File: src/rtl/cmos_pixel_packer_if.sv
`default_nettype none
// ============================================================================
//  Module      : cmos_pixel_packer_if
//  Description : Pixel stream bundle between a CMOS-style source and the
//                pixel packer, plus the packed-word stream toward the video
//                buffer.
//  Signals     : pix_data_i  - raw pixel sample (PIX_WDT bits)
//                fv_i, lv_i  - frame / line valid from the source
//                cam_data_o  - 32-bit packed word
//                cam_dvld_o  - packed word valid
//                cam_fv_o    - frame valid aligned to the packed stream
//                cam_lv_o    - write qualifier (mirrors cam_dvld_o)
//  Modports    : master - drives the pixel stream, observes packed output
//                slave  - the packer itself
//  Revision    : 1.0 - initial release
// ============================================================================
interface cmos_pixel_packer_if #(
    parameter int PIX_WDT = 10
);
    logic [PIX_WDT-1:0] pix_data_i;
    logic               fv_i;
    logic               lv_i;
    logic [31:0]        cam_data_o;
    logic               cam_dvld_o;
    logic               cam_fv_o;
    logic               cam_lv_o;

    modport master (
        output pix_data_i, fv_i, lv_i,
        input  cam_data_o, cam_dvld_o, cam_fv_o, cam_lv_o
    );

    modport slave (
        input  pix_data_i, fv_i, lv_i,
        output cam_data_o, cam_dvld_o, cam_fv_o, cam_lv_o
    );
endinterface
`default_nettype wire

File: src/rtl/cmos_pixel_packer.sv
`default_nettype none
// ============================================================================
//  Module      : cmos_pixel_packer
//  Description : Captures frames from a CMOS-style pixel bus (fv/lv/data),
//                packs pixel pairs into 32-bit words (first pixel in the low
//                half), flushes odd half words at line end, and checks line
//                length and frame height against programmed expectations.
//  Ports       : clk_i          - pixel clock
//                rstn_i         - asynchronous active-low reset
//                enable_i       - capture enable, sampled only while idle
//                frame_width_i  - expected pixels per line (latched per frame)
//                frame_height_i - expected lines per frame (latched per frame)
//                cam_if         - pixel input / packed output stream
//                line_err_o     - one-cycle pulse, line length mismatch
//                frame_err_o    - one-cycle pulse, frame height mismatch
//                frame_cnt_o    - completed frame count (wrapping)
//  Revision    : 1.0 - initial release
// ============================================================================
module cmos_pixel_packer #(
    parameter int PIX_WDT = 10,
    parameter int CNT_WDT = 16
) (
    input  wire                 clk_i,
    input  wire                 rstn_i,
    input  wire                 enable_i,
    input  wire [CNT_WDT-1:0]   frame_width_i,
    input  wire [CNT_WDT-1:0]   frame_height_i,
    cmos_pixel_packer_if.slave  cam_if,
    output logic                line_err_o,
    output logic                frame_err_o,
    output logic [CNT_WDT-1:0]  frame_cnt_o
);

    typedef enum logic [1:0] {
        ST_IDLE  = 2'd0,
        ST_FRAME = 2'd1,
        ST_LINE  = 2'd2
    } state_t;

    localparam logic [CNT_WDT-1:0] c_CNT_MAX = {CNT_WDT{1'b1}};
    localparam logic [CNT_WDT-1:0] c_CNT_ONE = CNT_WDT'(1);

    state_t             r_state;
    state_t             w_state_nxt;
    logic               w_frame_start;
    logic               w_frame_end;
    logic               w_line_start;
    logic               w_line_end;
    logic               w_pix_vld;

    logic [PIX_WDT-1:0] w_pix;
    logic [15:0]        w_pix_ext;
    logic               w_fv;
    logic               w_lv;

    logic               r_fv_prev;
    logic               r_fv_d1;
    logic               r_fv_d2;

    logic [CNT_WDT-1:0] r_pix_cnt;
    logic [CNT_WDT-1:0] r_line_cnt;
    logic [CNT_WDT-1:0] w_pix_cnt_inc;
    logic [CNT_WDT-1:0] w_line_cnt_inc;
    logic [CNT_WDT-1:0] r_width;
    logic [CNT_WDT-1:0] r_height;
    logic [CNT_WDT-1:0] r_frame_cnt;

    logic [15:0]        r_half;
    logic               r_half_vld;
    logic [31:0]        r_data;
    logic               r_dvld;
    logic               r_line_err;
    logic               r_frame_err;

    assign w_pix     = cam_if.pix_data_i;
    assign w_pix_ext = 16'(w_pix);
    assign w_fv      = cam_if.fv_i;
    assign w_lv      = cam_if.lv_i;

    assign w_pix_cnt_inc  = (r_pix_cnt  == c_CNT_MAX) ? r_pix_cnt  : r_pix_cnt  + c_CNT_ONE;
    assign w_line_cnt_inc = (r_line_cnt == c_CNT_MAX) ? r_line_cnt : r_line_cnt + c_CNT_ONE;

    // ------------------------------------------------------------------
    // State register
    // ------------------------------------------------------------------
    always_ff @(posedge clk_i or negedge rstn_i) begin
        if (!rstn_i) begin
            r_state <= ST_IDLE;
        end else begin
            r_state <= w_state_nxt;
        end
    end

    // ------------------------------------------------------------------
    // Next state and per-edge control strobes
    // ------------------------------------------------------------------
    always_comb begin
        w_state_nxt   = r_state;
        w_frame_start = 1'b0;
        w_frame_end   = 1'b0;
        w_line_start  = 1'b0;
        w_line_end    = 1'b0;
        w_pix_vld     = 1'b0;
        case (r_state)
            ST_IDLE: begin
                // Only a genuine fv rise starts capture; a frame already in
                // flight when enable comes up is skipped entirely.
                if (enable_i && w_fv && !r_fv_prev) begin
                    w_state_nxt   = ST_FRAME;
                    w_frame_start = 1'b1;
                end
            end
            ST_FRAME: begin
                if (!w_fv) begin
                    w_state_nxt = ST_IDLE;
                    w_frame_end = 1'b1;
                end else if (w_lv) begin
                    w_state_nxt  = ST_LINE;
                    w_line_start = 1'b1;
                    w_pix_vld    = 1'b1;
                end
            end
            ST_LINE: begin
                if (!w_fv || !w_lv) begin
                    w_line_end  = 1'b1;
                    if (!w_fv) begin
                        w_state_nxt = ST_IDLE;
                        w_frame_end = 1'b1;
                    end else begin
                        w_state_nxt = ST_FRAME;
                    end
                end else begin
                    w_pix_vld = 1'b1;
                end
            end
            default: begin
                w_state_nxt = ST_IDLE;
            end
        endcase
    end

    // ------------------------------------------------------------------
    // Packing datapath, counters and checks
    // ------------------------------------------------------------------
    always_ff @(posedge clk_i or negedge rstn_i) begin
        if (!rstn_i) begin
            // fv history starts high so a frame already running when reset
            // releases is not mistaken for a fresh frame start.
            r_fv_prev   <= 1'b1;
            r_fv_d1     <= 1'b0;
            r_fv_d2     <= 1'b0;
            r_pix_cnt   <= '0;
            r_line_cnt  <= '0;
            r_width     <= '0;
            r_height    <= '0;
            r_frame_cnt <= '0;
            r_half      <= '0;
            r_half_vld  <= 1'b0;
            r_data      <= '0;
            r_dvld      <= 1'b0;
            r_line_err  <= 1'b0;
            r_frame_err <= 1'b0;
        end else begin
            r_dvld      <= 1'b0;
            r_line_err  <= 1'b0;
            r_frame_err <= 1'b0;
            r_fv_prev   <= w_fv;

            // Two-stage delay keeps cam_fv high until the last flush word
            // has been presented.
            r_fv_d1 <= w_fv && (r_state != ST_IDLE);
            r_fv_d2 <= r_fv_d1;

            if (w_frame_start) begin
                r_line_cnt <= '0;
                r_width    <= frame_width_i;
                r_height   <= frame_height_i;
            end

            if (w_pix_vld) begin
                if (w_line_start) begin
                    // Pair alignment restarts with every line.
                    r_pix_cnt  <= c_CNT_ONE;
                    r_half     <= w_pix_ext;
                    r_half_vld <= 1'b1;
                end else begin
                    r_pix_cnt <= w_pix_cnt_inc;
                    if (r_half_vld) begin
                        r_data     <= {w_pix_ext, r_half};
                        r_dvld     <= 1'b1;
                        r_half_vld <= 1'b0;
                    end else begin
                        r_half     <= w_pix_ext;
                        r_half_vld <= 1'b1;
                    end
                end
            end

            if (w_line_end) begin
                if (r_half_vld) begin
                    r_data     <= {16'h0000, r_half};
                    r_dvld     <= 1'b1;
                    r_half_vld <= 1'b0;
                end
                r_line_err <= (r_pix_cnt != r_width);
                r_line_cnt <= w_line_cnt_inc;
            end

            if (w_frame_end) begin
                // When lv and fv drop together the closing line counts.
                r_frame_err <= ((w_line_end ? w_line_cnt_inc : r_line_cnt) != r_height);
                r_frame_cnt <= r_frame_cnt + c_CNT_ONE;
            end
        end
    end

    assign cam_if.cam_data_o = r_data;
    assign cam_if.cam_dvld_o = r_dvld;
    assign cam_if.cam_lv_o   = r_dvld;
    assign cam_if.cam_fv_o   = r_fv_d2;
    assign line_err_o        = r_line_err;
    assign frame_err_o       = r_frame_err;
    assign frame_cnt_o       = r_frame_cnt;

endmodule
`default_nettype wire

File: src/flat_wrapper.sv
// flat-port wrapper written by rule: the top's interface ports become plain ports
module cmos_pixel_packer_flat 
#(
    parameter int PIX_WDT = 10,
    parameter int CNT_WDT = 16
)
  (clk_i, rstn_i, enable_i, frame_width_i, frame_height_i, line_err_o, frame_err_o, frame_cnt_o, cam_if_pix_data_i, cam_if_fv_i, cam_if_lv_i, cam_if_cam_data_o, cam_if_cam_dvld_o, cam_if_cam_fv_o, cam_if_cam_lv_o);
  cmos_pixel_packer_if #(.PIX_WDT(PIX_WDT)) cam_if_i ();
  input  wire clk_i;
  input  wire rstn_i;
  input  wire enable_i;
  input  wire [CNT_WDT-1:0] frame_width_i;
  input  wire [CNT_WDT-1:0] frame_height_i;
  output logic line_err_o;
  output logic frame_err_o;
  output logic [CNT_WDT-1:0] frame_cnt_o;
  input wire logic [$bits(cam_if_i.pix_data_i)-1:0] cam_if_pix_data_i;
  input wire logic [$bits(cam_if_i.fv_i)-1:0] cam_if_fv_i;
  input wire logic [$bits(cam_if_i.lv_i)-1:0] cam_if_lv_i;
  output wire logic [$bits(cam_if_i.cam_data_o)-1:0] cam_if_cam_data_o;
  output wire logic [$bits(cam_if_i.cam_dvld_o)-1:0] cam_if_cam_dvld_o;
  output wire logic [$bits(cam_if_i.cam_fv_o)-1:0] cam_if_cam_fv_o;
  output wire logic [$bits(cam_if_i.cam_lv_o)-1:0] cam_if_cam_lv_o;
  assign cam_if_i.pix_data_i = cam_if_pix_data_i;
  assign cam_if_i.fv_i = cam_if_fv_i;
  assign cam_if_i.lv_i = cam_if_lv_i;
  assign cam_if_cam_data_o = cam_if_i.cam_data_o;
  assign cam_if_cam_dvld_o = cam_if_i.cam_dvld_o;
  assign cam_if_cam_fv_o = cam_if_i.cam_fv_o;
  assign cam_if_cam_lv_o = cam_if_i.cam_lv_o;
  cmos_pixel_packer #(.PIX_WDT(PIX_WDT), .CNT_WDT(CNT_WDT)) u_core (.clk_i(clk_i), .rstn_i(rstn_i), .enable_i(enable_i), .frame_width_i(frame_width_i), .frame_height_i(frame_height_i), .cam_if(cam_if_i), .line_err_o(line_err_o), .frame_err_o(frame_err_o), .frame_cnt_o(frame_cnt_o));
endmodule
File: config.mk
export PLATFORM = ihp-sg13g2
export DESIGN_NAME = cmos_pixel_packer_flat
export DESIGN_NICKNAME = d
export VERILOG_FILES = /design/src/rtl/cmos_pixel_packer_if.sv /design/src/rtl/cmos_pixel_packer.sv /design/src/flat_wrapper.sv
export SDC_FILE = /design/constraint.sdc
export NUM_CORES = 1
export LEC_CHECK = 0
export ABC_AREA = 1
export BUFFER_PORTS_ARGS = -buffer_cell sg13g2_buf_1
export CAP_MARGIN = 20
export CORE_AREA = 30 30 152 216
export DETAILED_ROUTE_END_ITERATION = 12
export DIE_AREA = 0 0 182 246
export PLACE_DENSITY = 0.85
export SLEW_MARGIN = 20
export SYNTH_ARGS = -nofsm -noshare
export SYNTH_HDL_FRONTEND = slang
export SYNTH_SLANG_ARGS = --single-unit
File: constraint.sdc
create_clock -name clk_i -period 1.9 [get_ports clk_i]
set_input_delay 0.38 -clock clk_i [delete_from_list [all_inputs] [get_ports clk_i]]
set_output_delay 0.38 -clock clk_i [all_outputs]
set_load 0.05 [all_outputs]
==> results_dict.tcl, run 1 <==
set metrics [dict create \
    die_h_um 246 \
    hpwl_mm 17.4 \
    rsz0062_at_grt "yes" \
    skew_ns 0.00927 \
    rrSetupSlack_ns -0.02 \
    avgSynthCellArea_um2 17.2 \
    cpMaxStageDelayCell "dfrbpq_1" \
    yosys.area_share.xor_xnor_pct 4.56 \
    diodes 0 \
    synth_simple_gate_area_share_pct 20.7 \
    drv_fanout 1 \
    hold_path_depth 2 \
    grtUsageTotal_pct 6.77 \
    die-area_um2 44800 \
    layout.nets 916 \
    p_leak_uw 0.634 \
    busiest_layer "Metal2" \
    numPlacedInstances 816 \
    reg2regPathDepth 19 \
    antenna_found_initial 0 \
    synth_comb_area_leader "simple AND/OR/NAND/NOR gates" \
    final_antenna_net_count 0 \
    drc_errors 0 \
    critPathKind "reg2reg" \
    max_freq_ghz 0.521 \
    metal2_usage_pct 19.3 \
    synth_area_um2 11100 \
    final_cells 870 \
    grt_pass1_wl_mm 34.4 \
    clk_latency_ns 0.37 \
    synth_nets 695 \
    viasPerCell 5.72 \
    tapCellCount 0 \
    finalCritPeriodShare_pct 101 \
    initial_core_util_pct 49.6 \
    irDropWorstVdd_mv 9.35 \
    path_cells "nand2_2, nor3_2, nand4_1, buf_2, nor3_2, nand4_1, nor3_2, nand3_1, buf_8, nand2_1, nand2_2, nand2_1, nand2_1, nand2_2, nand2_1, nor2_2, nand2_2, nor2_2, nor2b_1" \
    p_per_area_nw_per_um2 782 \
    port_buffers 99 \
    core.rowCount 49 \
    worstPathArrival_ns 2.17 \
    first_global_vias 5012 \
    core-area_um2 22500 \
    tightest_slew_ns 0.260 \
    drtIter0Drc 286 \
    globalRouteOverflowTotal 0 \
    synth_compound_area_share_pct 7.63 \
    maxSlewHeadroom_pct 89.6 \
    metal3_usage_pct 8.80 \
    hold-worst-slack_ns 0.179 \
    crit_path_start_kind "flop" \
    reg2reg_from "u_core.r_line_cnt[0]$_DFFE_PN0P_" \
    numCtsBuffers 49 \
    ys_warn_count 1 \
    cts_max_level 5 \
    wire_per_inst_um 25.7 \
    min_from "cam_if_fv_i" \
    grt_use_metal4_pct 0.137 \
    drt-total-wl_mm 22.4 \
    die_w_um 182 \
    violations "fanout limit, setup timing" \
    vias 4977 \
    drive_above_1_share_pct 14.9 \
    cp_max_fo 8 \
    grt_start_max_net_pins 17 \
    muxShareOfSynthArea_pct 3.58 \
    cp_data_required_time_ns 2.15 \
    max_cap_violations 0 \
    areaGrowthSynthToFinish_pct 25.1 \
    synth-seq-cells 131 \
    ctsLongestPathBuffers 3 \
    path_clk_slew_ns 0.02 \
    synthCells 648 \
    power_uw 10900 \
    yosysUniqueCellTypes 28 \
    report.final.hold_viol_count 0 \
    root_buffer "buf_8" \
    slew_viol_final 0 \
    cts_hold_buffers 0 \
    drtPass1Iterations 4 \
    cts_tree "done" \
    end_kind "flop" \
    r2r-end "u_core.frame_err_o$_DFF_PN0_" \
    finalCriticalPeriod_ns 1.92 \
    place.gp.congestion 0.515 \
    cpPeakStageDelay_ns 0.19 \
    status "finished, violations left" \
    cts_sinks 131 \
    hp-class "in2reg" \
    hold_end "u_core.r_fv_prev$_DFF_PN1_" \
    setup_ws_ns -0.0199 \
    setup_viol 1 \
    ios 100 \
    ys_seq_area_share_pct 57.6 \
]
==> worst max path at each step <==
stage	end	depth (start not counted)	startpoint	slack, ns
floorplan	u_core.frame_err_o$_DFF_PN0_	20	u_core.r_line_cnt[0]$_DFFE_PN0P_	-0.04
global placement	u_core.frame_cnt_o[15]$_DFFE_PN0P_	16	cam_if_fv_i	0.05
detailed placement	u_core.frame_cnt_o[15]$_DFFE_PN0P_	16	cam_if_fv_i	-0.04
CTS	u_core.frame_err_o$_DFF_PN0_	19	u_core.r_line_cnt[2]$_DFFE_PN0P_	0.009
global route	u_core.frame_err_o$_DFF_PN0_	19	u_core.r_line_cnt[2]$_DFFE_PN0P_	-0.17
finish	u_core.frame_err_o$_DFF_PN0_	19	u_core.r_line_cnt[0]$_DFFE_PN0P_	-0.02
==> metrics by stage <==
step / TNS (ns) / area, µm² / util (%) / setup slack (ns)
floorplan: -0.0446 / 11100 / - / -0.0446
CTS: 0 / 13900 / 61.6 / 0.00949
global route: -0.183 / 13900 / 62.0 / -0.172
detailed placement: -0.0538 / 12300 / 54.8 / -0.0354
global placement: 0 / 12300 / 54.8 / 0.0451
finish: -0.0199 / 13900 / 62.0 / -0.0199
==> cells by family (layout without fill, tap and decap cells) <==
family | after synthesis | after routing
and+or+nand+nor | 269 | 269
DFF | 131 | 131
buffers and inverters | 100 | 322
AOI/OAI and AO/OA | 91 | 91
xor gates and xnor gates | 35 | 35
muxes | 22 | 22
==> synthesized netlist by cell type <==
library cell	n	share of area (%)
nand2b_1	4	0.33
buf_8	2	0.42
nor3_2	3	0.44
nor2_1	48	3.1
xnor2_1	23	3.0
and2_1	1	0.081
and3_1	4	0.46
nand3b_1	2	0.23
nor3_1	8	0.65
a21oi_1	38	3.1
nand3_1	22	1.8
dfrbpq_1	131	58
nor4_1	3	0.29
o21ai_1	47	3.8
nand2_1	103	6.7
buf_4	1	0.13
nand4_1	5	0.49
a221oi_1	4	0.52
buf_1	15	0.98
buf_16	1	0.41
nor2b_1	23	1.9
mux2_1	22	3.6
nor2_2	6	0.59
nand2_2	37	3.6
a22oi_1	2	0.19
xor2_1	12	1.6
buf_2	3	0.24
inv_1	78	3.8
==> layout by cell type, fill, tap and decap left out <==
cell type    n
nor2b_1     19
a22oi_1      2
nor2_1      45
buf_4        1
a221oi_1     4
nand2_1     94
o21ai_1     47
and3_1       4
inv_2        1
dfrbpq_1   129
nand4_1      5
nor4_1       3
a21oi_1     38
buf_1      176
buf_2       13
nand2_2     46
nor2b_2      4
nor3_1       8
nand2b_1     4
xnor2_1     23
dfrbpq_2     2
buf_16      16
nand3_1     22
inv_1       80
nor2_2       9
nor3_2       3
and2_1       1
mux2_1      22
nand3b_1     2
xor2_1      12
buf_8       35
==> what timing repair did <==
action | CTS | global route
endpoints found under the hold margin | 0 | 0
gates resized for setup | 1 | 21
setup buffers | 0 | 2
setup endpoints to repair | 1 | 4
==> area by class of cell <==
class | count | area [µm²]
multi-input cells | 417 | 4120
repair buffers | 192 | 1460
clock buffers | 49 | 1500
fillers | 1130 | 8550
inverters | 78 | 426
flip-flops and latches | 131 | 6420
clock inverters | 3 | 16.3
==> critical path, delay by kind of cell (launching register included) <==
kind / cells / cell delay (ns)
AND/OR/NAND/NOR: 17 / 1.38
buffers and inverters: 2 / 0.25
flip-flops: 1 / 0.19
==> power breakdown <==
group,internal (µW),total [µW],switching (µW)
clock network,2500,3500,1000
registers,4940,5290,353
logic,764,2110,1350
==> flip-flops by register name, indices dropped and copies added (netlist names) <==
name and cells:
u_core.r_height 16, u_core.r_fv_prev 1, u_core.cam_if.cam_fv_o 1, u_core.r_state 2
u_core.r_half 10, u_core.r_fv_d1 1, u_core.r_pix_cnt 16, u_core.r_line_cnt 16
u_core.line_err_o 1, u_core.cam_if.cam_data_o 32, u_core.frame_err_o 1, u_core.frame_cnt_o 16
u_core.cam_if.cam_dvld_o 1, u_core.r_half_vld 1, u_core.r_width 16
==> metal layers <==
metal   wire length (µm)  share of wire, %  vias to the layer above
Metal5                 5             0.022                        -
Metal4               897               4.0                        2
Metal3              8190                37                      129
Metal2             13300                59                     2204
Metal1                 -                 -                     2642
(Power assumes the default switching activity.)
==> run 2, diff against run 1 <==
Settings changed: ABC_AREA 1 to default, CORE_AREA 30 30 152 216 to 30 30 153 217, CTS_BUF_LIST from default to sg13g2_buf_4 sg13g2_buf_8 sg13g2_buf_16, DIE_AREA 0 0 182 246 to 0 0 183 247, PLACE_DENSITY 0.85 to 0.86.
==> results_dict.tcl, run 2 <==
set metrics [dict create \
    status "finished, violations left" \
    violations "fanout limit" \
    yosysTopAreaCellShare_pct 55.5 \
    synth_area_um2 11600 \
    n_fill_cell 1069 \
    hp-class "in2reg" \
    final_antenna_net_count 0 \
    wl_metal4_mm 1.78 \
    drt-total-wl_mm 24.0 \
    die-area_um2 45200 \
    diodes 0 \
    max_cap_violations 0 \
    cpPeakStageDelay_ns 0.37 \
    wire_per_inst_um 31.0 \
    drtPass1Iterations 4 \
    synth_nets 645 \
    drc_errors 0 \
    drive_above_1_share_pct 8.16 \
    wl_metal2_mm 13.6 \
    core-area_um2 22700 \
    finalCriticalPeriod_ns 1.75 \
    tightest_slew_ns 0.375 \
    cts_sinks 131 \
    critPathKind "reg2reg" \
    ios 100 \
    grtUsageTotal_pct 7.14 \
    cts_tree "done" \
    report.final.hold_viol_count 0 \
    numCtsBuffers 49 \
    yosys.area.top_type "dfrbpq_1" \
    yosysMostFrequentCell "dfrbpq_1" \
    rsz0062_at_grt "no" \
    dr_wl_metal3_mm 8.61 \
    avgSynthCellArea_um2 19.3 \
    ys_seq_area_share_pct 55.5 \
    max_freq_ghz 0.572 \
    globalRouteOverflowTotal 0 \
    crit_path_start_kind "flop" \
    synth-seq-cells 131 \
    synth_ff_type "dfrbpq_1" \
    die_h_um 247 \
    final_cells 772 \
    cp_top_family "simple AND/OR/NAND/NOR gates" \
    die_w_um 183 \
    path_clk_slew_ns 0.02 \
    first_global_vias 5071 \
    cp_max_fo 8 \
    areaGrowthSynthToFinish_pct 20.2 \
    critPathMostFrequentCell "nand4_1" \
    viasPerCell 6.69 \
    place.gp.congestion 0.547 \
    p_per_area_nw_per_um2 672 \
    layout_commonest_cell "buf_1" \
    p_leak_uw 0.656 \
    pre_cts_ws_ns -0.0110 \
    end_kind "flop" \
    drv_fanout 1 \
    setup_viol 0 \
    cts_max_level 5 \
    tapCellCount 0 \
    antenna_found_initial 0 \
    path_cells "nand4_1, nor4_2, nand4_1, nand3b_1, nand4_1, nor4_1, a21oi_1" \
    core.rowCount 49 \
    port_buffers 99 \
    yosysUniqueCellTypes 32 \
    clk_latency_ns 0.37 \
    root_buffer "buf_8" \
    cpMaxStageDelayCell "nor4_2" \
    skew_ns 0.0111 \
    synthTopCellsByCount "dfrbpq_1 (131), mux2_1 (51), nand2_1 (48)" \
    numPlacedInstances 720 \
    synth_area_leaders "dfrbpq_1 (56%), mux2_1 (8.0%), xnor2_1 (4.9%), nand2_1 (3.0%), o21ai_1 (2.4%)" \
    postCtsSetupBuffers 0 \
    vias 5166 \
    initial_core_util_pct 51.0 \
    path_buf_inv 0 \
    cts_hold_buffers 0 \
    mostFrequentLayoutCells "buf_1 (157), dfrbpq_1 (131), mux2_1 (51)" \
    irDropWorstVdd_mv 13.4 \
    largest_reg_flops 32 \
    ctsLongestPathBuffers 3 \
    hpwl_mm 18.9 \
    synthCells 598 \
    slew_viol_final 0 \
    worstPathArrival_ns 1.98 \
    ys_warn_count 1 \
    layout.nets 818 \
    maxSlewHeadroom_pct 85.0 \
    grt_pass1_wl_mm 36.5 \
    drtIter0Drc 364 \
    grt_start_max_net_pins 17 \
    cp_data_required_time_ns 2.13 \
    finalCritPeriodShare_pct 92.1 \
    setup_ws_ns 0.150 \
]
## run 2: cell types whose count changed after synthesis, sizes merged, moves of 20 or more
cell,delta
mux2,+29
nand2,-92
inv,-61
buf,+20
and2,+27
## run 2: timing repair
action / in CTS / in global routing
setup endpoints to repair: 0 / 1
gates resized for setup: 0 / 1
hold endpoints to repair: 0 / 0
## run 2: layout make-up
type | instances | area (µm²) | share of cell area (%)
Sequential cell | 131 | 6420 | 46.2
Multi-Input combinational cell | 408 | 4620 | 33.3
Clock buffer | 49 | 1500 | 10.8
Timing Repair Buffer | 164 | 1250 | 8.97
Inverter | 17 | 92.5 | 0.666
Clock inverter | 3 | 16.3 | 0.117
## run 2: final timing paths
check	start	end	slack, ns	depth (start not counted)
worst max-delay path	u_core.r_line_cnt[5]$_DFFE_PN0P_	u_core.frame_err_o$_DFF_PN0_	0.15	7
worst min-delay path	frame_height_i[5]	u_core.r_height[5]$_DFFE_PN0P_	0.18	3
worst max register to register	u_core.r_line_cnt[5]$_DFFE_PN0P_	u_core.frame_err_o$_DFF_PN0_	0.15	7
worst min register to register	u_core.r_fv_d1$_DFF_PN0_	u_core.cam_if.cam_fv_o$_DFF_PN0_	0.19	0
max in group asynchronous	rstn_i	u_core.r_width[7]$_DFFE_PN0P_	1.02	3
min in group asynchronous	rstn_i	u_core.cam_if.cam_dvld_o$_DFF_PN0_	0.33	1
## run 2: per-stage QoR
stage	TNS (ns)	hold slack (ns)	instance area [µm²]	util [%]	total power, µW
floorplan	0	0.184	11600	-	5480
global placement	0	0.189	12400	54.6	5840
detailed placement	-0.0110	0.186	12400	54.6	5900
CTS	0	0.151	13900	61.3	9390
global route	0	0.165	13900	61.3	9630
finish	0	0.177	13900	61.3	9340
## run 2: cells by family after synthesis
kind of cell	count (synthesis)	share of synthesized area (%)
and+or+nand+nor	239	19.7
DFF	131	55.5
AOI/OAI and AO/OA	65	5.60
buffers and inverters	59	4.52
xor gates and xnor gates	53	6.65
muxes	51	8.00
## run 2: routing by layer
metal   up-vias  part of all wire [%]  track usage (%)
Metal1     2526                     -                -
Metal2     2414                    57             20.3
Metal3      226                    36             8.95
Metal4        0                   7.4            0.651
Metal5        -                     0                0
## run 2: report_power, final
part	internal (µW)	switching [µW]
Combinational	425	764
Clock	2490	981
Sequential	4430	250
Total	7350	1990
## run 2: worst register-to-register path, stage by stage (launching register included)
cell      delay [ns]
dfrbpq_1        0.27
nand4_1         0.23
nor4_2          0.37
nand4_1         0.25
nand3b_1        0.10
nand4_1         0.13
nor4_1          0.18
a21oi_1         0.10
==> run 3, diff against run 2 <==
Settings changed: CORE_AREA 30 30 153 217 to 30 30 174 191, DIE_AREA 0 0 183 247 to 0 0 204 221, PLACE_DENSITY 0.86 to 0.85.
==> results_dict.tcl, run 3 (synthesized netlist as in run 2, its figures left out) <==
set metrics [dict create \
    cts_repair_resize_count 0 \
    critPathKind "reg2reg" \
    rsz0062_at_grt "no" \
    cts_sinks 131 \
    hold_path_depth 3 \
    maxSlewHeadroom_pct 88.1 \
    max_cap_violations 0 \
    wl_metal2_mm 12.2 \
    place.gp.congestion 0.559 \
    areaGrowthSynthToFinish_pct 19.9 \
    core.rowCount 42 \
    numCtsBuffers 49 \
    die-area_um2 45100 \
    violations "fanout limit" \
    root_buffer "buf_8" \
    reg2regPathDepth 8 \
    postCtsSetupBuffers 0 \
    antenna_found_initial 0 \
    ctsLongestPathBuffers 3 \
    ios 100 \
    drv_fanout 1 \
    irDropWorstVdd_mv 7.56 \
    layout_commonest_cell "buf_1" \
    cts_hold_buffers 0 \
    cp_max_fo 8 \
    path_clk_slew_ns 0.03 \
    n_fill_cell 1106 \
    grtUsageTotal_pct 7.03 \
    wl_metal4_um 997 \
    end_kind "flop" \
    final.setup.tns_ns 0 \
    clk_latency_ns 0.37 \
    power_frac_comb_pct 12.7 \
    r2r-end "u_core.frame_err_o$_DFF_PN0_" \
    pwr-share-clk_pct 37.4 \
    p_seq_share_pct 49.9 \
    tapCellCount 0 \
    hpwl_mm 17.9 \
    cts_tree "done" \
    dr_wl_metal3_mm 10.3 \
    numPlacedInstances 719 \
    vias 5049 \
    globalRouteOverflowTotal 0 \
    grt_pass1_wl_mm 36.5 \
    port_buffers 99 \
    fin_area_um2 13900 \
    die_w_um 204 \
    grt_start_max_net_pins 17 \
    first_global_vias 5227 \
    wire_per_inst_um 30.6 \
    p_per_area_nw_per_um2 677 \
    final_cells 771 \
    diodes 0 \
    hold_end "u_core.r_height[0]$_DFFE_PN0P_" \
    rrSetupSlack_ns 0.11 \
    sw_frac_of_total_pct 21.7 \
    p_leak_uw 0.659 \
    intPower_uw 7350 \
    layout.nets 817 \
    mostFrequentLayoutCells "buf_1 (158), dfrbpq_1 (131), mux2_1 (51)" \
    drtPass1Iterations 4 \
    drtIter0Drc 355 \
    skew_ns 0.0107 \
    final_antenna_net_count 0 \
    worstPathArrival_ns 2.03 \
    largest_reg_flops 32 \
    cp_data_required_time_ns 2.14 \
    setup_viol 0 \
    drt-total-wl_mm 23.6 \
    tightest_slew_ns 0.297 \
    min_from "frame_height_i[0]" \
    core-area_um2 22800 \
    reg2reg_from "u_core.r_state[1]$_DFFE_PN0P_" \
    placed_area_um2 12300 \
    drc_errors 0 \
    drive_above_1_share_pct 7.78 \
    crit_path_start_kind "flop" \
    initial_core_util_pct 50.7 \
    die_h_um 221 \
    hp-class "in2reg" \
    slew_viol_final 0 \
    viasPerCell 6.55 \
    finalCritPeriodShare_pct 94.3 \
    cts_max_level 5 \
    status "finished, violations left" \
    max_freq_ghz 0.558 \
    p_sw_uw 2030 \
    report.final.hold_viol_count 0 \
    finalCriticalPeriod_ns 1.79 \
]
## run 3: changes by cell type in the layout (fill, tap and decap cells not counted)
| cell | delta |
|---|---|
| buf_1 | +1 |
| nand2_2 | -1 |
| nand2_1 | +1 |
| buf_8 | -2 |
## run 3: cell type report
| cell class | instances | area [µm²] | area share, % |
|---|---|---|---|
| clock inverter | 3 | 16.3 | 0.118 |
| sequential | 131 | 6420 | 46.3 |
| clock buffer | 49 | 1500 | 10.9 |
| inverter | 17 | 92.5 | 0.668 |
| timing repair buffer | 163 | 1210 | 8.71 |
| multi-input combinational | 408 | 4620 | 33.3 |
## run 3: routing by layer
metal / vias to the layer above / track usage [%] / share of wire (%)
Metal5: - / 0 / 0.10
Metal4: 7 / 0.265 / 4.2
Metal2: 2325 / 17.9 / 52
Metal3: 191 / 10.8 / 44
Metal1: 2526 / - / -
## run 3: worst max-delay path by stage
stage	start	depth (start not counted)	slack (ns)	endpoint
after floorplan	u_core.frame_cnt_o[0]$_DFFE_PN0P_	8	0.22	u_core.frame_cnt_o[15]$_DFFE_PN0P_
after global placement	cam_if_fv_i	8	0.17	u_core.frame_err_o$_DFF_PN0_
after detailed placement	cam_if_fv_i	9	0.04	u_core.frame_err_o$_DFF_PN0_
after CTS	u_core.r_state[1]$_DFFE_PN0P_	8	0.15	u_core.frame_err_o$_DFF_PN0_
after global routing	u_core.r_state[1]$_DFFE_PN0P_	7	0.009	u_core.frame_err_o$_DFF_PN0_
final	u_core.r_state[1]$_DFFE_PN0P_	8	0.11	u_core.frame_err_o$_DFF_PN0_
## run 3: worst max-delay path, stage by stage, from the launching register on
cell and delay, ns:
dfrbpq_1 0.24, nand2b_1 0.28, nor4_2 0.33, buf_1 0.18, a21oi_1 0.12, o21ai_1 0.12, nand3_1 0.13, nor4_1 0.17
a21oi_1 0.10
## run 3: metrics by stage
step                      utilization, %  hold slack, ns  setup WS (ns)  power (µW)
after CTS                           60.8           0.160          0.152        9410
final                               60.8           0.173          0.108        9380
after detailed placement            54.1           0.186         0.0369        5880
after floorplan                        -           0.184          0.218        5480
after global placement              54.1           0.184          0.171        5820
after global routing                60.8           0.162        0.00887        9680
## run 3: power groups by stage
| stage | combinational [µW] | sequential, µW | clock, µW |
|---|---|---|---|
| 2_1_floorplan | 466 | 5010 | 0 |
| 3_3_place_gp | 1150 | 4670 | 0 |
| 3_5_place_dp | 1180 | 4700 | 0 |
| 4_1_cts | 1200 | 4680 | 3530 |
| 5_1_grt | 1280 | 4720 | 3680 |
| 6_report | 1190 | 4680 | 3510 |
